File: config.mk
export PLATFORM = ihp-sg13g2
export DESIGN_NAME = net_so_controller
export DESIGN_NICKNAME = d
export VERILOG_FILES = /design/src/rtl/net_so_controller.sv
export SDC_FILE = /design/constraint.sdc
export NUM_CORES = 1
export LEC_CHECK = 0
export BUFFER_PORTS_ARGS = -buffer_cell sg13g2_buf_2
export CORE_ASPECT_RATIO = 2
export CORE_MARGIN = 18
export CORE_UTILIZATION = 44
export CTS_CLUSTER_DIAMETER = 40
export DETAILED_ROUTE_END_ITERATION = 12
export GPL_TIMING_DRIVEN = 0
export SYNTH_ARGS = -nofsm -noshare
export SYNTH_HDL_FRONTEND = slang
export SYNTH_SLANG_ARGS = --single-unit
export TNS_END_PERCENT = 10
File: constraint.sdc
create_clock -name clock -period 1.9 [get_ports clock]
set_input_delay 0.095 -clock clock [delete_from_list [all_inputs] [get_ports clock]]
set_output_delay 0.095 -clock clock [all_outputs]
set_load 0.02 [all_outputs]
File: src/rtl/net_so_controller.sv
// Multi-channel network send/receive controller between the core and the Arduino link.
// Handles handshaked TX with timeout and per-channel RX FIFOs with sticky overflow flags.
module net_so_controller #(
    parameter int unsigned DATA_W     = 32,
    parameter int unsigned NUM_CH     = 4,
    parameter int unsigned FIFO_DEPTH = 4,
    parameter int unsigned TIMEOUT    = 1023,
    localparam int unsigned CH_W      = $clog2(NUM_CH)
) (
    input  logic              clock,
    input  logic              reset,
    input  logic              send_req,
    input  logic [CH_W-1:0]   send_dest,
    input  logic [DATA_W-1:0] send_data,
    input  logic              recv_req,
    input  logic [CH_W-1:0]   recv_ch,
    output logic              busy,
    output logic              send_done,
    output logic              timeout_err,
    output logic              recv_valid,
    output logic              recv_empty,
    output logic [DATA_W-1:0] recv_data,
    output logic [1:0]        addr_so_control,
    output logic              tx_valid,
    output logic [CH_W-1:0]   tx_dest,
    output logic [DATA_W-1:0] tx_data,
    input  logic              tx_ack,
    input  logic              rx_valid,
    input  logic [CH_W-1:0]   rx_src,
    input  logic [DATA_W-1:0] rx_data,
    output logic [NUM_CH-1:0] overflow
);

    localparam int unsigned AW = $clog2(FIFO_DEPTH);
    localparam int unsigned PW = AW + 1;
    localparam int unsigned CW = $clog2(TIMEOUT + 1);

    typedef enum logic [1:0] {IDLE, SEND_WAIT, RECV} state_t;

    state_t            state, state_nx;
    logic [CW-1:0]     wait_cnt, wait_cnt_nx;
    logic [CH_W-1:0]   rd_ch, rd_ch_nx;
    logic              busy_nx, send_done_nx, timeout_err_nx;
    logic              recv_valid_nx, recv_empty_nx, tx_valid_nx;
    logic [DATA_W-1:0] recv_data_nx, tx_data_nx;
    logic [CH_W-1:0]   tx_dest_nx;
    logic [1:0]        mode_nx;

    logic [PW-1:0]     wptr [NUM_CH];
    logic [PW-1:0]     rptr [NUM_CH];
    logic [DATA_W-1:0] mem  [NUM_CH][FIFO_DEPTH];
    logic [NUM_CH-1:0] empty_c, full_c;
    logic              pop_c, push_c, drop_full_c, rx_in_range_c, rd_in_range_c, same_ch_c;
    logic [DATA_W-1:0] head_c;

    // FIFO status; pointers carry one extra wrap bit to tell full from empty
    always_comb begin
        empty_c = '0;
        full_c  = '0;
        for (int unsigned c = 0; c < NUM_CH; c++) begin
            empty_c[c] = (wptr[c] == rptr[c]);
            full_c[c]  = (wptr[c][PW-1] != rptr[c][PW-1]) &&
                         (wptr[c][AW-1:0] == rptr[c][AW-1:0]);
        end
    end

    assign rx_in_range_c = ({1'b0, rx_src} < (CH_W+1)'(NUM_CH));
    assign rd_in_range_c = ({1'b0, rd_ch} < (CH_W+1)'(NUM_CH));
    assign head_c        = mem[rd_ch][rptr[rd_ch][AW-1:0]];
    assign same_ch_c     = pop_c && (rd_ch == rx_src);
    assign push_c        = rx_valid && rx_in_range_c && (!full_c[rx_src] || same_ch_c);
    assign drop_full_c   = rx_valid && rx_in_range_c && full_c[rx_src] && !same_ch_c;

    // Next-state and registered-output logic
    always_comb begin
        state_nx       = state;
        wait_cnt_nx    = wait_cnt;
        rd_ch_nx       = rd_ch;
        tx_valid_nx    = tx_valid;
        tx_dest_nx     = tx_dest;
        tx_data_nx     = tx_data;
        mode_nx        = addr_so_control;
        send_done_nx   = 1'b0;
        timeout_err_nx = 1'b0;
        recv_valid_nx  = 1'b0;
        recv_empty_nx  = 1'b0;
        recv_data_nx   = '0;
        pop_c          = 1'b0;
        case (state)
            IDLE: begin
                if (send_req) begin
                    state_nx    = SEND_WAIT;
                    tx_valid_nx = 1'b1;
                    tx_dest_nx  = send_dest;
                    tx_data_nx  = send_data;
                    wait_cnt_nx = '0;
                    mode_nx     = 2'd0;
                end else if (recv_req) begin
                    state_nx = RECV;
                    rd_ch_nx = recv_ch;
                    mode_nx  = 2'd1;
                end
            end
            SEND_WAIT: begin
                if (tx_ack) begin
                    tx_valid_nx  = 1'b0;
                    send_done_nx = 1'b1;
                    state_nx     = IDLE;
                end else if (wait_cnt == CW'(TIMEOUT - 1)) begin
                    tx_valid_nx    = 1'b0;
                    timeout_err_nx = 1'b1;
                    state_nx       = IDLE;
                end else begin
                    wait_cnt_nx = wait_cnt + CW'(1);
                end
            end
            RECV: begin
                state_nx      = IDLE;
                recv_valid_nx = 1'b1;
                if (rd_in_range_c && !empty_c[rd_ch]) begin
                    recv_data_nx = head_c;
                    pop_c        = 1'b1;
                end else begin
                    recv_empty_nx = 1'b1;
                end
            end
            default: state_nx = IDLE;
        endcase
        busy_nx = (state_nx != IDLE);
    end

    always_ff @(posedge clock or negedge reset) begin
        if (!reset) begin
            state           <= IDLE;
            wait_cnt        <= '0;
            rd_ch           <= '0;
            busy            <= 1'b0;
            send_done       <= 1'b0;
            timeout_err     <= 1'b0;
            recv_valid      <= 1'b0;
            recv_empty      <= 1'b0;
            recv_data       <= '0;
            addr_so_control <= 2'd0;
            tx_valid        <= 1'b0;
            tx_dest         <= '0;
            tx_data         <= '0;
        end else begin
            state           <= state_nx;
            wait_cnt        <= wait_cnt_nx;
            rd_ch           <= rd_ch_nx;
            busy            <= busy_nx;
            send_done       <= send_done_nx;
            timeout_err     <= timeout_err_nx;
            recv_valid      <= recv_valid_nx;
            recv_empty      <= recv_empty_nx;
            recv_data       <= recv_data_nx;
            addr_so_control <= mode_nx;
            tx_valid        <= tx_valid_nx;
            tx_dest         <= tx_dest_nx;
            tx_data         <= tx_data_nx;
        end
    end

    // FIFO pointers and sticky overflow flags
    always_ff @(posedge clock or negedge reset) begin
        if (!reset) begin
            for (int unsigned c = 0; c < NUM_CH; c++) begin
                wptr[c] <= '0;
                rptr[c] <= '0;
            end
            overflow <= '0;
        end else begin
            for (int unsigned c = 0; c < NUM_CH; c++) begin
                if (push_c && (rx_src == CH_W'(c)))
                    wptr[c] <= wptr[c] + PW'(1);
                if (pop_c && (rd_ch == CH_W'(c)))
                    rptr[c] <= rptr[c] + PW'(1);
                if (drop_full_c && (rx_src == CH_W'(c)))
                    overflow[c] <= 1'b1;
            end
        end
    end

    always_ff @(posedge clock) begin
        if (push_c)
            mem[rx_src][wptr[rx_src][AW-1:0]] <= rx_data;
    end

endmodule

* Word-level counts from Yosys, hierarchy flattened
Memories as Yosys holds them, arrays and structs flattened.
Index checks and enable logic that the tools add are counted.
** Word-level totals
- Register bits :: 116
- Bits in latches :: 0
- RAM bits :: 512
- Memory bits (read-only) :: 0
- Input port bits :: 76
- Word-level logic and storage cells :: 152
- Memories kept :: 1
** Operators by class
- $add $sub $neg :: 9
- $mul :: 0
- Div/mod/pow operators :: 0
- Order comparisons :: 7
- Equality and inequality tests :: 26
- Shifts and indexed selects :: 0
- Mux-type cells :: 44
- Bitwise logic cells :: 5
- Reduce and logical (&&, ||, !) cells :: 35
** Memory list
- mem :: depth 4, bits a word 128, read ports 1, clocked after memory_dff 0, write ports 1, line 51 : logic [DATA_W-1:0] mem [NUM_CH][FIFO_DEPTH];
** Operators by type and width (count)
- 32-bit two-way mux :: 5
- 128-bit two-way mux :: 1
- 32-bit binary-select mux with 2-bit select :: 1
- 32-bit demux with 2-bit select :: 1
- 10-bit two-way mux :: 3
- 3-bit by 1-bit adder with 3-bit output (second input constant) :: 8
- 1-bit logical AND :: 21
- 2-bit two-way mux :: 10
- 10-bit case mux with 2 select lines :: 1
- 1-bit two-way mux :: 16
- 3-bit binary-select mux with 2-bit select :: 2
- 3-bit equality test :: 4
- 3-bit greater-or-equal comparator (second input constant) :: 4
- 2-bit inverter with 3-bit output :: 4
- 10-bit by 1-bit adder with 10-bit output (second input constant) :: 1
- 10-bit equality test (second input constant) :: 1
- 2-bit equality test :: 5
- 2-bit equality test (second input constant) :: 5
- 2-bit by 1-bit equality test with 1-bit output (second input constant) :: 3
- 2-bit zero test :: 3
- 2-bit by 3-bit less-than comparator with 1-bit output (second input constant) :: 2
- 2-bit != test (second input constant) :: 3
- 3-bit AND reduction :: 2
- 2-bit nonzero test :: 3
- 11 further kinds :: 17

* Logic depth before layout (Yosys ltp)
Gate-level depths: netlist of the first run.
- Word-level depth :: 10
- Depth in mapped cells :: 11
- Gate-level depth less buffers :: 7

* Least setup slack after synthesis of the first run
Ideal clock, no wire load.
- Path kind :: register to register
- Start :: register rptr[10] in the netlist's numbering
- End :: memory mem[1][65] in the netlist's numbering
- Library setup time :: 122 ps
- Arrival :: 1408 ps
- Slack :: 370 ps
- Stages on the path, launching flop included :: 12
- Clock period less this slack :: 1530 ps
- Cell sequence :: dfrbpq_1 buf_8 xor2_1 nor4_1 nor4_2 or4_1 buf_8 buf_16 nand3b_1 buf_8 buf_16 mux2_1
** On the way
- Longest elaborated chain between the ends :: 10
- Elaborated cells between the ends (all ways) :: 15
** RTL lines
- start: declaration :: line 50 : logic [PW-1:0] rptr [NUM_CH];
- start signal: indexed assignment :: line 177 : rptr[c] <= rptr[c] + PW'(1);
- 3-bit equality test :: line 61 : empty_c[c] = (wptr[c] == rptr[c]);
- 1-bit binary-select mux with 2-bit select :: line 120 : if (rd_in_range_c && !empty_c[rd_ch]) begin
- 1-bit two-way mux (not written as such) :: line 120
- 1-bit two-way mux :: line 120
- 1-bit two-way mux :: line 89 : case (state)
- 1-bit logical AND :: line 70 : assign same_ch_c = pop_c && (rd_ch == rx_src);
- 1-bit logical OR * :: line 71 : assign push_c = rx_valid && rx_in_range_c && (!full_c[rx_src] || same_ch_c);
- 1-bit logical AND * :: line 71
- 1-bit two-way mux * :: line 185 : if (push_c)
- 128-bit two-way mux (not written as such) * :: line 186 : mem[rx_src][wptr[rx_src][AW-1:0]] <= rx_data;
- end: declaration :: line 51
Every way passes the cells marked *; elsewhere a longest branch is shown, timed or not. The select of a mux whose other input is x is not followed.

* Worst setup path in the final report of the first run
- Start :: register rptr[10] in the netlist's numbering
- End :: memory mem[0][88] in the netlist's numbering
The elaborated chain is that of the path after synthesis.

==> metrics.json, run 1 <==
{
  "avgViaCountPerCell": 6.25,
  "crit_arrival_ns": 2.11,
  "power_density_mw_per_mm2": 808,
  "syn-cell-area_sq_mm": 0.0531,
  "max_freq_mhz": 529,
  "cp_data_required_time_ns": 2.12,
  "violations_in_the_final_reports": "fanout limit",
  "route.detailed.drc": 0,
  "drv_fanout": 1,
  "initial_cell_density_of_the_core": 0.444,
  "cts.clk_slew.worst_paths_ns": 0.02,
  "port-buffer-count": 118,
  "ratio_of_cells_with_drive_above_1_in_the_final_layout": 0.182,
  "yosys.cell_types.count": 40,
  "netlist.area_leader.share": 0.578,
  "setup_repair_after_global_routing_missed_its_margin": "yes",
  "worst_hold_path.num_cells": 6,
  "min_period_ns": 1.89,
  "drt-wirelength-per-cell_microns": 43.2,
  "grt_util_all_layers": 0.105,
  "top_level_ports": 154,
  "slew_headroom": 0.795,
  "grt_first_pass_wirelength_microns": 170000,
  "clkLatencyLatePin_ns": 0.35,
  "final.period_utilization": 0.995,
  "worstSetupPathType": "reg -> reg",
  "grt_ovf": 0,
  "status": "finished, violations left",
  "depth_of_the_worst_register_to_register_path": 13,
  "vias_in_the_first_global_route": 18700,
  "die_h_microns": 527,
  "setup_total_negative_slack_ns": 0,
  "cts-root-to-sink-buffers": 3,
  "finalSetupViolations": 0,
  "p_leak_nw": 3880,
  "slew_violations": 0,
  "critPathMaxFanout": 5,
  "rows": 129,
  "final.hold.worst_slack_ns": 0.167,
  "report.final.hold_viol_count": 0,
  "area_enclosed_by_the_die_boundary_sq_mm": 0.149,
  "clock_sink_count": 627,
  "yosysWarnings": 1,
  "syn_inst_count": 1776,
  "post-synth-top-area-cell": "sg13g2_dfrbpq_1",
  "syn2layout_area_growth_pct": 27.6,
  "gpl.final_weighted_congestion": 0.518,
  "largest_net_degree_at_the_start_of_global_routing": 17,
  "hpwlAfterDp_microns": 89800,
  "n_antenna_cell": 0,
  "fin_worst_skew_ns": 0.0161,
  "cts.root.buffer_cell": "sg13g2_buf_16",
  "die_width_microns": 282,
  "ir_worst_vdd_mv": 9.10,
  "number_of_optimization_iterations_in_the_first_detailed_route_pass": 5,
  "tap_cells": 0,
  "synth_sequential_area_ratio": 0.578,
  "worst_hold_path_type": "in -> reg",
  "cts_tree": "done",
  "finish.cell_count_without_fillers": 2808,
  "number_of_buffers_inserted_during_clock_tree_synthesis": 107,
  "cts_htree_levels": 4,
  "critPathCaptureType": "flop",
  "ant_nets": 0,
  "finalWirelength_microns": 121000,
  "max_cap_violations": 0,
  "num-nets-final": 2841,
  "post-place-cells": 2549,
  "syn_avg_cell_area_sq_um": 29.9,
  "start_kind": "flop",
  "top_cells_by_area_synth": "sg13g2_dfrbpq_1 (58%), sg13g2_mux2_1 (19%), sg13g2_mux4_1 (12%)",
  "ys_dominant_reg_cell": "sg13g2_dfrbpq_1",
  "placeableCoreArea_sq_mm": 0.120,
  "grt_antenna_before_repair": 1,
  "worst_pin_slew_ns": 0.514,
  "num_vias": 17600,
  "detail_route.iter0.violations": 852,
  "synth-seq-cells": 627
}
worst paths after layout:
path	slack [ns]	endpoint	start
worst max-delay path	0.01	mem[0][88]	rptr[10]
worst min-delay path	0.17	overflow[3]	rx_src[1]
worst max register to register	0.01	mem[0][88]	rptr[10]
worst min register to register	0.28	overflow[1]	overflow[1]
max in group asynchronous	0.47	addr_so_control[0]	reset
min in group asynchronous	0.24	tx_data[7]	reset
timing repair:
action,CTS,global route
endpoints found under the hold margin,230,0
pin swaps,11,14
setup endpoints to repair,491,407
cloned,0,0
gates resized for setup,178,79
hold buffers,77,0
setup buffers,7,23
metrics by stage:
step	setup WS, ns	area, sq um	utilization	power (mW)
detailed placement	-0.669	59000	0.493	40.7
CTS	-0.00353	66800	0.559	54.6
finish	0.00959	67800	0.567	54.8
global route	-0.121	67800	0.567	56.5
floorplan	0.370	56800	-	36.8
global placement	-0.410	57900	0.484	40.0
state kept, by name, indices dropped and copies added, names as in the netlist:
register	cells
overflow	4
wptr	12
send_done	1
timeout_err	1
tx_dest	2
recv_empty	1
tx_valid	1
busy	1
recv_valid	1
rptr	12
recv_data	32
wait_cnt	10
addr_so_control	1
tx_data	32
mem	512
rd_ch	2
state	2
report_power, final:
group	switching, mW	total [mW]	internal (mW)
Clock	4.39	13.7	9.26
Sequential	2.08	27.9	25.8
Combinational	5.00	13.2	8.23
Total	11.5	54.8	43.3
cell usage after synthesis, types with 13 or more instances:
| cell | count |
|---|---|
| sg13g2_buf_8 | 35 |
| sg13g2_nor2b_1 | 34 |
| sg13g2_mux2_1 | 547 |
| sg13g2_buf_2 | 37 |
| sg13g2_buf_16 | 42 |
| sg13g2_mux4_1 | 164 |
| sg13g2_dfrbpq_1 | 627 |
| sg13g2_nand2_1 | 22 |
| sg13g2_inv_1 | 14 |
| sg13g2_xnor2_1 | 13 |
| sg13g2_buf_1 | 80 |
| sg13g2_nor2_1 | 23 |
| sg13g2_xor2_1 | 29 |
logic make-up (layout without fill, tap and decap cells):
family	count (synthesis)	in the layout	synth area share
mux	713	713	0.305
flops	627	627	0.578
buf+inv	220	741	0.0728
simple gates	153	153	0.0288
xor+xnor	42	42	0.0115
compound gates	19	19	0.00355
other cells	2	513	0.000273
cell type report:
class | count | area (sq um)
Tie cell | 513 | 3720
Clock buffer | 126 | 5480
Sequential cell | 627 | 30700
Buffer | 202 | 3820
Clock inverter | 26 | 183
Fill cell | 5697 | 51800
Inverter | 18 | 105
Multi-Input combinational cell | 927 | 18600
Timing Repair Buffer | 369 | 5210
per-layer routing:
metal,global-route usage,up-vias,wire length (microns)
Metal2,0.284,8524,70300
Metal1,-,8670,-
Metal4,0.00755,4,4150
Metal3,0.145,352,47000
Metal5,0,-,8
cells in the final DEF, fill, tap and decap left out, types with 3 or more instances in the layout:
cell / netlist / layout
sg13g2_buf_16: 42 / 181
sg13g2_nand3b_1: 6 / 6
sg13g2_xnor2_1: 13 / 13
sg13g2_nor2_1: 23 / 23
sg13g2_nor4_2: 7 / 10
sg13g2_nor2_2: 3 / 3
sg13g2_nand4_1: 3 / 3
sg13g2_buf_1: 80 / 157
sg13g2_inv_2: 4 / 12
sg13g2_buf_4: 8 / 21
sg13g2_dlygate4sd3_1: 0 / 77
sg13g2_nand2b_1: 3 / 3
sg13g2_nand2_1: 22 / 22
sg13g2_mux4_1: 164 / 164
sg13g2_nand3_1: 11 / 11
sg13g2_nor2b_1: 34 / 32
sg13g2_o21ai_1: 7 / 7
sg13g2_dfrbpq_1: 627 / 627
sg13g2_a21oi_1: 7 / 7
sg13g2_inv_1: 14 / 27
sg13g2_buf_8: 35 / 84
sg13g2_inv_4: 0 / 5
sg13g2_mux2_1: 547 / 547
sg13g2_nor3_1: 11 / 9
sg13g2_xor2_1: 29 / 29
sg13g2_tiehi: 1 / 512
sg13g2_buf_2: 37 / 177
sg13g2_nor4_1: 6 / 3
sg13g2_nor3_2: 6 / 8
sg13g2_and2_1: 6 / 6
worst max-delay path, stage by stage, from the launching register on:
cell and delay [ns]:
sg13g2_dfrbpq_1 0.18, sg13g2_buf_8 0.08, sg13g2_xor2_1 0.17, sg13g2_nor3_2 0.09
sg13g2_a221oi_1 0.23, sg13g2_or4_1 0.19, sg13g2_buf_8 0.10, sg13g2_buf_16 0.07
sg13g2_buf_16 0.06, sg13g2_nand3b_1 0.13, sg13g2_buf_8 0.14, sg13g2_buf_16 0.08
sg13g2_buf_1 0.10, sg13g2_mux2_1 0.14
(Power assumes the default switching activity.)
==> run 2: changes to the inputs <==
--- a/config.mk
+++ b/config.mk
@@ -5,12 +5,12 @@
 export SDC_FILE = /design/constraint.sdc
 export NUM_CORES = 1
 export LEC_CHECK = 0
-export BUFFER_PORTS_ARGS = -buffer_cell sg13g2_buf_2
 export CORE_ASPECT_RATIO = 2
 export CORE_MARGIN = 18
 export CORE_UTILIZATION = 44
 export CTS_CLUSTER_DIAMETER = 40
 export DETAILED_ROUTE_END_ITERATION = 12
+export DONT_BUFFER_PORTS = 1
 export GPL_TIMING_DRIVEN = 0
 export SYNTH_ARGS = -nofsm -noshare
 export SYNTH_HDL_FRONTEND = slang
==> metrics.json, run 2 (synthesis results as in run 1) <==
{
  "status": {"value": "finished, violations left", "change": "unchanged"},
  "violations_in_the_final_reports": {"value": "hold timing, fanout limit", "change": "was fanout limit"},
  "finalSetupViolations": {"value": 0, "change": "unchanged"},
  "post_layout_instance_area": {"value": 0.0673, "unit": "sq mm", "change": "was 0.0678 sq mm"},
  "number_of_buffers_inserted_during_clock_tree_synthesis": {"value": 112, "change": "was 107"},
  "mostFrequentLayoutCells": {"value": "sg13g2_dfrbpq_1 (623), sg13g2_mux2_1 (547), sg13g2_tiehi (512), sg13g2_buf_16 (194), sg13g2_mux4_1 (164)", "change": "was sg13g2_dfrbpq_1 (627), sg13g2_mux2_1 (547), sg13g2_tiehi (512), sg13g2_buf_16 (181), sg13g2_buf_2 (177)"},
  "final_common_cell": {"value": "sg13g2_dfrbpq_1", "change": "unchanged"},
  "cell_internal_pwr": {"value": 43.5, "unit": "mW", "change": "was 43.3 mW"},
  "hpwlAfterDp": {"value": 88000, "unit": "microns", "change": "was 89800 microns"},
  "ir_worst_vdd": {"value": 15.5, "unit": "mV", "change": "was 9.10 mV"},
  "num_vias": {"value": 17300, "change": "was 17600"},
  "n_antenna_cell": {"value": 0, "change": "unchanged"},
  "place_area": {"value": 0.0578, "unit": "sq mm", "change": "was 0.0590 sq mm"},
  "route.detailed.drc": {"value": 0, "change": "unchanged"},
  "avgViaCountPerCell": {"value": 6.37, "change": "was 6.25"},
  "cts_htree_levels": {"value": 4, "change": "unchanged"},
  "power.sequential.fraction": {"value": 0.512, "change": "was 0.509"},
  "worstSetupPathType": {"value": "reg -> reg", "change": "unchanged"},
  "largest_register_ff_count": {"value": 512, "change": "unchanged"},
  "fin_worst_skew": {"value": 0.0208, "unit": "ns", "change": "was 0.0161 ns"},
  "p_sw_frac": {"value": 0.210, "change": "was 0.209"},
  "vias_in_the_first_global_route": {"value": 18200, "change": "was 18700"},
  "setup_repair_after_global_routing_missed_its_margin": {"value": "yes", "change": "unchanged"},
  "power_density": {"value": 817, "unit": "mW/mm^2", "change": "was 808 mW/mm^2"},
  "p_leak": {"value": 3920, "unit": "nW", "change": "was 3880 nW"},
  "worst_pin_slew": {"value": 0.489, "unit": "ns", "change": "was 0.514 ns"},
  "syn2layout_area_growth": {"value": 26.7, "unit": "%", "change": "was 27.6%"},
  "rows": {"value": 129, "change": "unchanged"},
  "max_freq": {"value": 546, "unit": "MHz", "change": "was 529 MHz"},
  "report.final.hold_viol_count": {"value": 97, "change": "was 0"},
  "die_h": {"value": 527, "unit": "microns", "change": "unchanged"},
  "cts.root.buffer_cell": {"value": "sg13g2_buf_16", "change": "unchanged"},
  "cts-root-to-sink-buffers": {"value": 3, "change": "unchanged"},
  "p_sw": {"value": 11.5, "unit": "mW", "change": "about the same"},
  "cts_tree": {"value": "done", "change": "unchanged"},
  "critPathCaptureType": {"value": "flop", "change": "unchanged"},
  "start_kind": {"value": "flop", "change": "unchanged"},
  "drv_fanout": {"value": 1, "change": "unchanged"},
  "final.hold.worst_slack": {"value": -0.0921, "unit": "ns", "change": "was 0.167 ns"},
  "final.period_utilization": {"value": 0.964, "change": "was 0.995"},
  "final_standard_cell_utilization_of_the_core": {"value": 0.563, "change": "was 0.567"},
  "grt_ovf": {"value": 0, "change": "unchanged"},
  "clock_power_share": {"value": 0.256, "change": "was 0.249"},
  "max_cap_violations": {"value": 0, "change": "unchanged"},
  "design_power_total": {"value": 55.0, "unit": "mW", "change": "was 54.8 mW"},
  "clkLatencyLatePin": {"value": 0.35, "unit": "ns", "change": "about the same"},
  "die_width": {"value": 282, "unit": "microns", "change": "unchanged"},
  "critPathMaxFanout": {"value": 8, "change": "was 5"},
  "cp_data_required_time": {"value": 2.11, "unit": "ns", "change": "was 2.12 ns"},
  "grt_antenna_before_repair": {"value": 0, "change": "was 1"},
  "port-buffer-count": {"value": 0, "change": "was 118"},
  "worst_hold_path_type": {"value": "in -> async", "change": "was in -> reg"},
  "ant_nets": {"value": 0, "change": "unchanged"},
  "initial_cell_density_of_the_core": {"value": 0.444, "change": "unchanged"},
  "drt-wirelength-per-cell": {"value": 44.5, "unit": "microns", "change": "was 43.2 microns"},
  "nFillCells": {"value": 5667, "change": "was 5697"},
  "gpl.final_weighted_congestion": {"value": 0.521, "change": "was 0.518"},
  "tap_cells": {"value": 0, "change": "unchanged"},
  "largest_net_degree_at_the_start_of_global_routing": {"value": 100, "change": "was 17"},
  "placeableCoreArea": {"value": 0.120, "unit": "sq mm", "change": "unchanged"},
  "crit_arrival": {"value": 2.04, "unit": "ns", "change": "was 2.11 ns"},
  "power.combinational.fraction": {"value": 0.232, "change": "was 0.241"},
  "grt_first_pass_wirelength": {"value": 168000, "unit": "microns", "change": "was 170000 microns"},
  "number_of_optimization_iterations_in_the_first_detailed_route_pass": {"value": 5, "change": "unchanged"},
  "num-nets-final": {"value": 2735, "change": "was 2841"},
  "detail_route.iter0.violations": {"value": 1033, "change": "was 852"},
  "min_period": {"value": 1.83, "unit": "ns", "change": "was 1.89 ns"},
  "top_level_ports": {"value": 154, "change": "unchanged"},
  "area_enclosed_by_the_die_boundary": {"value": 0.149, "unit": "sq mm", "change": "unchanged"},
  "finalWirelength": {"value": 121000, "unit": "microns", "change": "about the same"},
  "slew_headroom": {"value": 0.805, "change": "was 0.795"},
  "grt_util_all_layers": {"value": 0.105, "change": "about the same"},
  "slew_violations": {"value": 0, "change": "unchanged"},
  "clock_sink_count": {"value": 627, "change": "unchanged"},
  "ratio_of_cells_with_drive_above_1_in_the_final_layout": {"value": 0.156, "change": "was 0.182"},
  "cts.clk_slew.worst_paths": {"value": 0.02, "unit": "ns", "change": "about the same"}
}
==> run 2: power groups by stage <==
stage | combinational, mW | clock, mW | sequential (mW)
2_1_floorplan | 9.42 | 0 | 27.4
3_3_place_gp | 11.8 | 0 | 27.9
3_5_place_dp | 12.2 | 0 | 28.3
4_1_cts | 12.6 | 14.1 | 28.2
5_1_grt | 13.5 | 14.6 | 28.5
6_report | 12.8 | 14.1 | 28.2
==> run 2: final timing paths <==
path	slack, ns	endpoint	startpoint	cells after the start
setup / recovery	0.07	mem[3][98]	rptr[10]	12
hold / removal	-0.09	recv_data[30]	reset	0
setup reg to reg	0.07	mem[3][98]	rptr[10]	12
hold reg to reg	0.29	wptr[8]	wptr[8]	1
max in group asynchronous	0.73	recv_data[18]	reset	3
min in group clock	0.09	wptr[6]	rx_src[0]	5
==> run 2: final cells by class <==
cell class | instances | area (sq um) | area share
tie | 513 | 3720 | 0.0553
clock inverter | 35 | 252 | 0.00375
buffer | 201 | 3770 | 0.0560
sequential | 627 | 30700 | 0.456
multi-input combinational | 927 | 18600 | 0.276
timing repair buffer | 259 | 4500 | 0.0668
inverter | 18 | 109 | 0.00162
clock buffer | 129 | 5630 | 0.0837
==> run 2: metrics by stage <==
step / TNS, ns / cells / setup WS, ns / hold slack (ns)
after floorplan: 0 / 2287 / 0.370 / 0.182
after global placement: -7.48 / 2287 / -0.391 / 0.183
after detailed placement: -144.31 / 2413 / -0.688 / 0.183
after CTS: -0.0414 / 2669 / -0.00748 / 0.0143
after global routing: -1.53 / 2709 / -0.0537 / 0.0288
final: 0 / 2709 / 0.0688 / -0.0921
==> run 2: routing by layer <==
metal   global-route usage  wire length, microns
Metal2               0.285                 70000
Metal3               0.145                 47500
Metal4             0.00356                  3200
Metal5                   0                     0
==> run 2: timing repair <==
item,CTS,global route
setup buffers,12,39
hold endpoints to repair,254,0
pin swaps,11,20
hold buffers,80,0
setup endpoints to repair,487,394
gates resized for setup,202,82
==> run 2: critical path, cell delays in order (launching register included) <==
cell	delay, ns
sg13g2_dfrbpq_1	0.18
sg13g2_buf_8	0.08
sg13g2_xor2_1	0.12
sg13g2_nor3_2	0.15
sg13g2_a221oi_1	0.14
sg13g2_nor4_2	0.28
sg13g2_buf_8	0.15
sg13g2_buf_16	0.07
sg13g2_or3_2	0.11
sg13g2_buf_16	0.09
sg13g2_buf_16	0.08
sg13g2_buf_16	0.08
sg13g2_mux2_1	0.17
==> run 3: changes to the inputs <==
--- a/config.mk
+++ b/config.mk
@@ -5,6 +5,7 @@
 export SDC_FILE = /design/constraint.sdc
 export NUM_CORES = 1
 export LEC_CHECK = 0
+export ABC_AREA = 1
 export CORE_ASPECT_RATIO = 2
 export CORE_MARGIN = 18
 export CORE_UTILIZATION = 44
==> metrics.json, run 3 <==
{
  "ratio_of_cells_with_drive_above_1_in_the_final_layout": {"value": 0.183, "change": "was 0.156"},
  "avgViaCountPerCell": {"value": 6.45, "change": "was 6.37"},
  "critical-path-top-delay-family": {"value": "buffers and inverters", "change": "unchanged"},
  "num_vias": {"value": 28500, "change": "was 17300"},
  "start_kind": {"value": "flop", "change": "unchanged"},
  "complex_gate_fraction_of_the_synthesized_area": {"value": 0.123, "change": "was 0.00355"},
  "synth_sequential_area_ratio": {"value": 0.554, "change": "was 0.578"},
  "rows": {"value": 132, "change": "was 129"},
  "min_period": {"value": 1.85, "unit": "ns", "change": "was 1.83 ns"},
  "synth-seq-cells": {"value": 627, "change": "unchanged"},
  "finish.cell_count_without_fillers": {"value": 4410, "change": "was 2709"},
  "slew_headroom": {"value": 0.795, "change": "was 0.805"},
  "finalWirelength": {"value": 182000, "unit": "microns", "change": "was 121000 microns"},
  "syn-cell-area": {"value": 0.0555, "unit": "sq mm", "change": "was 0.0531 sq mm"},
  "n_antenna_cell": {"value": 0, "change": "unchanged"},
  "tap_cells": {"value": 0, "change": "unchanged"},
  "syn2layout_area_growth": {"value": 34.1, "unit": "%", "change": "was 26.7%"},
  "worst_pin_slew": {"value": 0.515, "unit": "ns", "change": "was 0.489 ns"},
  "die_width": {"value": 287, "unit": "microns", "change": "was 282 microns"},
  "final.period_utilization": {"value": 0.972, "change": "was 0.964"},
  "path_cells": {"value": "buf_8, nand2_2, inv_4, nand2_2, nor2_2, nor2_2, nand4_1, buf_4, a21oi_2, buf_8, buf_16, buf_16, nand4_1, buf_4, buf_4, buf_8, buf_4, nand2_1, nand2_1", "change": "was buf_8, xor2_1, nor3_2, a221oi_1, nor4_2, buf_8, buf_16, or3_2, buf_16, buf_16, buf_16, mux2_1"},
  "grt_most_used_layer": {"value": "Metal2", "change": "unchanged"},
  "grt_first_pass_wirelength": {"value": 239000, "unit": "microns", "change": "was 168000 microns"},
  "metal3_usage": {"value": 0.167, "change": "was 0.145"},
  "finalSetupViolations": {"value": 0, "change": "unchanged"},
  "syn_inst_count": {"value": 3290, "change": "was 1776"},
  "synth_commonest_cells": {"value": "sg13g2_nand2_1 (782), sg13g2_dfrbpq_1 (627), sg13g2_o21ai_1 (322)", "change": "was sg13g2_dfrbpq_1 (627), sg13g2_mux2_1 (547), sg13g2_mux4_1 (164)"},
  "worstSetupPathType": {"value": "reg -> reg", "change": "unchanged"},
  "crit_arrival": {"value": 2.09, "unit": "ns", "change": "was 2.04 ns"},
  "clkLatencyLatePin": {"value": 0.37, "unit": "ns", "change": "was 0.35 ns"},
  "cts_htree_levels": {"value": 4, "change": "unchanged"},
  "cp_data_required_time": {"value": 2.15, "unit": "ns", "change": "was 2.11 ns"},
  "max_cap_violations": {"value": 0, "change": "unchanged"},
  "netlist.area_leader.share": {"value": 0.554, "change": "was 0.578"},
  "slew_violations": {"value": 0, "change": "unchanged"},
  "cts.clk_slew.worst_paths": {"value": 0.03, "unit": "ns", "change": "was 0.02 ns"},
  "synth_xor_xnor_area_share": {"value": 0.00864, "change": "was 0.0115"},
  "report.final.hold_viol_count": {"value": 0, "change": "was 97"},
  "post-synth-top-area-cell": {"value": "sg13g2_dfrbpq_1", "change": "unchanged"},
  "critical_path.most_common_cell": {"value": "sg13g2_buf_4", "change": "was sg13g2_buf_16"},
  "drv_fanout": {"value": 1, "change": "unchanged"},
  "synth_comb_area_leader": {"value": "simple AND/OR/NAND/NOR gates", "change": "was multiplexers"},
  "final_common_cell": {"value": "sg13g2_nand2_1", "change": "was sg13g2_dfrbpq_1"},
  "post-place-cells": {"value": 4051, "change": "was 2413"},
  "worst_hold_path_type": {"value": "in -> reg", "change": "was in -> async"},
  "cts_tree": {"value": "done", "change": "unchanged"},
  "clock_sink_count": {"value": 627, "change": "unchanged"},
  "detail_route.iter0.violations": {"value": 3307, "change": "was 1033"},
  "power_density": {"value": 796, "unit": "mW/mm^2", "change": "was 817 mW/mm^2"},
  "synth.most_common_cell": {"value": "sg13g2_nand2_1", "change": "was sg13g2_dfrbpq_1"},
  "metal4_track_demand_over_resource": {"value": 0.0727, "change": "was 0.00356"},
  "grt_util_all_layers": {"value": 0.149, "change": "was 0.105"},
  "fin_worst_skew": {"value": 0.0368, "unit": "ns", "change": "was 0.0208 ns"},
  "ir_worst_vdd": {"value": 25.3, "unit": "mV", "change": "was 15.5 mV"},
  "worst-path-buf-inv": {"value": 10, "change": "was 6"},
  "status": {"value": "finished, violations left", "change": "unchanged"},
  "syn_avg_cell_area": {"value": 16.9, "unit": "sq um", "change": "was 29.9 sq um"},
  "grt_ovf": {"value": 0, "change": "unchanged"},
  "final_standard_cell_utilization_of_the_core": {"value": 0.595, "change": "was 0.563"},
  "p_leak": {"value": 3820, "unit": "nW", "change": "was 3920 nW"},
  "violations_in_the_final_reports": {"value": "fanout limit", "change": "was hold timing, fanout limit"},
  "die_h": {"value": 538, "unit": "microns", "change": "was 527 microns"},
  "setup_repair_after_global_routing_missed_its_margin": {"value": "yes", "change": "unchanged"},
  "worst_path_max_delay_cell": {"value": "sg13g2_dfrbpq_1", "change": "was sg13g2_nor4_2"},
  "vias_in_the_first_global_route": {"value": 25800, "change": "was 18200"},
  "yosys.cell_types.count": {"value": 35, "change": "was 40"},
  "drt-wirelength-per-cell": {"value": 41.2, "unit": "microns", "change": "was 44.5 microns"},
  "critPathCaptureType": {"value": "flop", "change": "unchanged"},
  "setup_total_negative_slack": {"value": 0, "unit": "ns", "change": "unchanged"},
  "cts.root.buffer_cell": {"value": "sg13g2_buf_16", "change": "unchanged"},
  "ant_nets": {"value": 0, "change": "unchanged"},
  "largest_register_ff_count": {"value": 512, "change": "unchanged"},
  "gpl.final_weighted_congestion": {"value": 0.478, "change": "was 0.521"},
  "num-nets-final": {"value": 4408, "change": "was 2735"},
  "yosysWarnings": {"value": 1, "change": "unchanged"},
  "top_level_ports": {"value": 154, "change": "unchanged"},
  "route.detailed.drc": {"value": 0, "change": "unchanged"},
  "largest_net_degree_at_the_start_of_global_routing": {"value": 55, "change": "was 100"},
  "critPathMaxFanout": {"value": 8, "change": "unchanged"},
  "number_of_buffers_inserted_during_clock_tree_synthesis": {"value": 116, "change": "was 112"},
  "grt_antenna_before_repair": {"value": 4, "change": "was 0"},
  "mostFrequentLayoutCells": {"value": "sg13g2_nand2_1 (718), sg13g2_dfrbpq_1 (626), sg13g2_tiehi (512), sg13g2_o21ai_1 (322), sg13g2_inv_1 (306)", "change": "was sg13g2_dfrbpq_1 (623), sg13g2_mux2_1 (547), sg13g2_tiehi (512), sg13g2_buf_16 (194), sg13g2_mux4_1 (164)"},
  "slowest_delay": {"value": 0.19, "unit": "ns", "change": "was 0.28 ns"},
  "port-buffer-count": {"value": 0, "change": "unchanged"},
  "max_freq": {"value": 542, "unit": "MHz", "change": "was 546 MHz"},
  "hpwlAfterDp": {"value": 145000, "unit": "microns", "change": "was 88000 microns"},
  "area_enclosed_by_the_die_boundary": {"value": 0.154, "unit": "sq mm", "change": "was 0.149 sq mm"},
  "ys_dominant_reg_cell": {"value": "sg13g2_dfrbpq_1", "change": "unchanged"},
  "initial_cell_density_of_the_core": {"value": 0.444, "change": "about the same"},
  "synth_simple_gate_area_share": {"value": 0.193, "change": "was 0.0288"},
  "number_of_optimization_iterations_in_the_first_detailed_route_pass": {"value": 5, "change": "unchanged"},
  "gr-usage-metal2": {"value": 0.383, "change": "was 0.285"},
  "placeableCoreArea": {"value": 0.125, "unit": "sq mm", "change": "was 0.120 sq mm"},
  "top_cells_by_area_synth": {"value": "sg13g2_dfrbpq_1 (55%), sg13g2_nand2_1 (10%), sg13g2_o21ai_1 (5.3%)", "change": "was sg13g2_dfrbpq_1 (58%), sg13g2_mux2_1 (19%), sg13g2_mux4_1 (12%)"},
  "post_synth_mux_area_share": {"value": 0.0111, "change": "was 0.305"},
  "cts-root-to-sink-buffers": {"value": 3, "change": "unchanged"}
}
-- run 3: changes by cell type in the layout (fill, tap and decap cells not counted), sizes merged, moves of 64 or more --
| cell | before | now |
|---|---|---|
| nand2 | 23 | 871 |
| buf | 509 | 792 |
| mux2 | 549 | 34 |
| inv | 53 | 344 |
| a22oi | 2 | 134 |
| a21o | 2 | 66 |
| nand3 | 11 | 261 |
| a21oi | 7 | 79 |
| mux4 | 164 | 0 |
| o21ai | 7 | 322 |
-- run 3: worst min-delay path, delay by kind of cell --
| kind | cells | cell delay, ns |
|---|---|---|
| buf+inv | 2 | 0.19 |
| simple gates | 4 | 0.15 |
-- run 3: cell families (layout without fill, tap and decap cells) --
| logic type | Yosys count | count (layout) |
|---|---|---|
| multiplexers | 34 | 34 |
| buffers and inverters | 611 | 1220 |
| other | 2 | 513 |
| AND/OR/NAND/NOR | 1320 | 1320 |
| XOR/XNOR | 33 | 33 |
| AO/OA/AOI/OAI | 663 | 663 |
| flip-flops | 627 | 627 |
-- run 3: repair_timing --
action | in CTS | in global routing
hold endpoints to repair | 292 | 0
setup endpoints to repair | 530 | 510
hold buffers | 84 | 0
pin swaps | 8 | 45
resized for setup | 357 | 395
cloned | 0 | 0
setup buffers | 8 | 56
-- run 3: report_power, final --
| part | total (mW) | internal [mW] | switching, mW |
|---|---|---|---|
| combinational | 15.6 | 6.83 | 8.74 |
| clock | 15.8 | 10.8 | 4.92 |
| sequential | 27.9 | 25.6 | 2.24 |
-- run 3: layer usage --
layer / vias up / wire length, microns / part of all wire
Metal5: - / 237 / 0.0013
Metal4: 56 / 36500 / 0.20
Metal3: 1979 / 57600 / 0.32
Metal2: 13400 / 87300 / 0.48
Metal1: 13000 / - / -
-- run 3: per-stage QoR --
| stage | setup WS [ns] | hold slack (ns) | power, mW | cell area, sq um |
|---|---|---|---|---|
| 2_1_floorplan | 0.504 | 0.187 | 34.6 | 59200 |
| 3_3_place_gp | -0.355 | 0.199 | 38.4 | 59200 |
| 3_5_place_dp | -1.25 | 0.201 | 40.1 | 61000 |
| 4_1_cts | -0.0345 | 0.0613 | 56.8 | 70600 |
| 5_1_grt | -0.136 | 0.0283 | 61.0 | 74400 |
| 6_report | 0.0537 | 0.124 | 59.2 | 74400 |
-- run 3: path summary, 6_finish.rpt --
kind | startpoint | to | slack (ns) | depth (start not counted)
worst min register to register | mem[3][102] | mem[3][102] | 0.28 | 2
worst max-delay path | rd_ch[1] | mem[2][100] | 0.05 | 19
worst min-delay path | rx_valid | mem[2][63] | 0.12 | 6
worst max register to register | rd_ch[1] | mem[2][100] | 0.05 | 19
max in group asynchronous | reset | rptr[2] | 0.41 | 5
min in group asynchronous | reset | tx_data[29] | 0.36 | 1
-- run 3: cell type report --
cell class | count | area [sq um]
sequential | 627 | 30700
fill | 6324 | 50700
inverter | 296 | 1650
tie | 513 | 3720
multi-input combinational | 2050 | 19200
timing repair buffer | 417 | 7180
clock inverter | 48 | 339
buffer | 311 | 5220
clock buffer | 148 | 6390
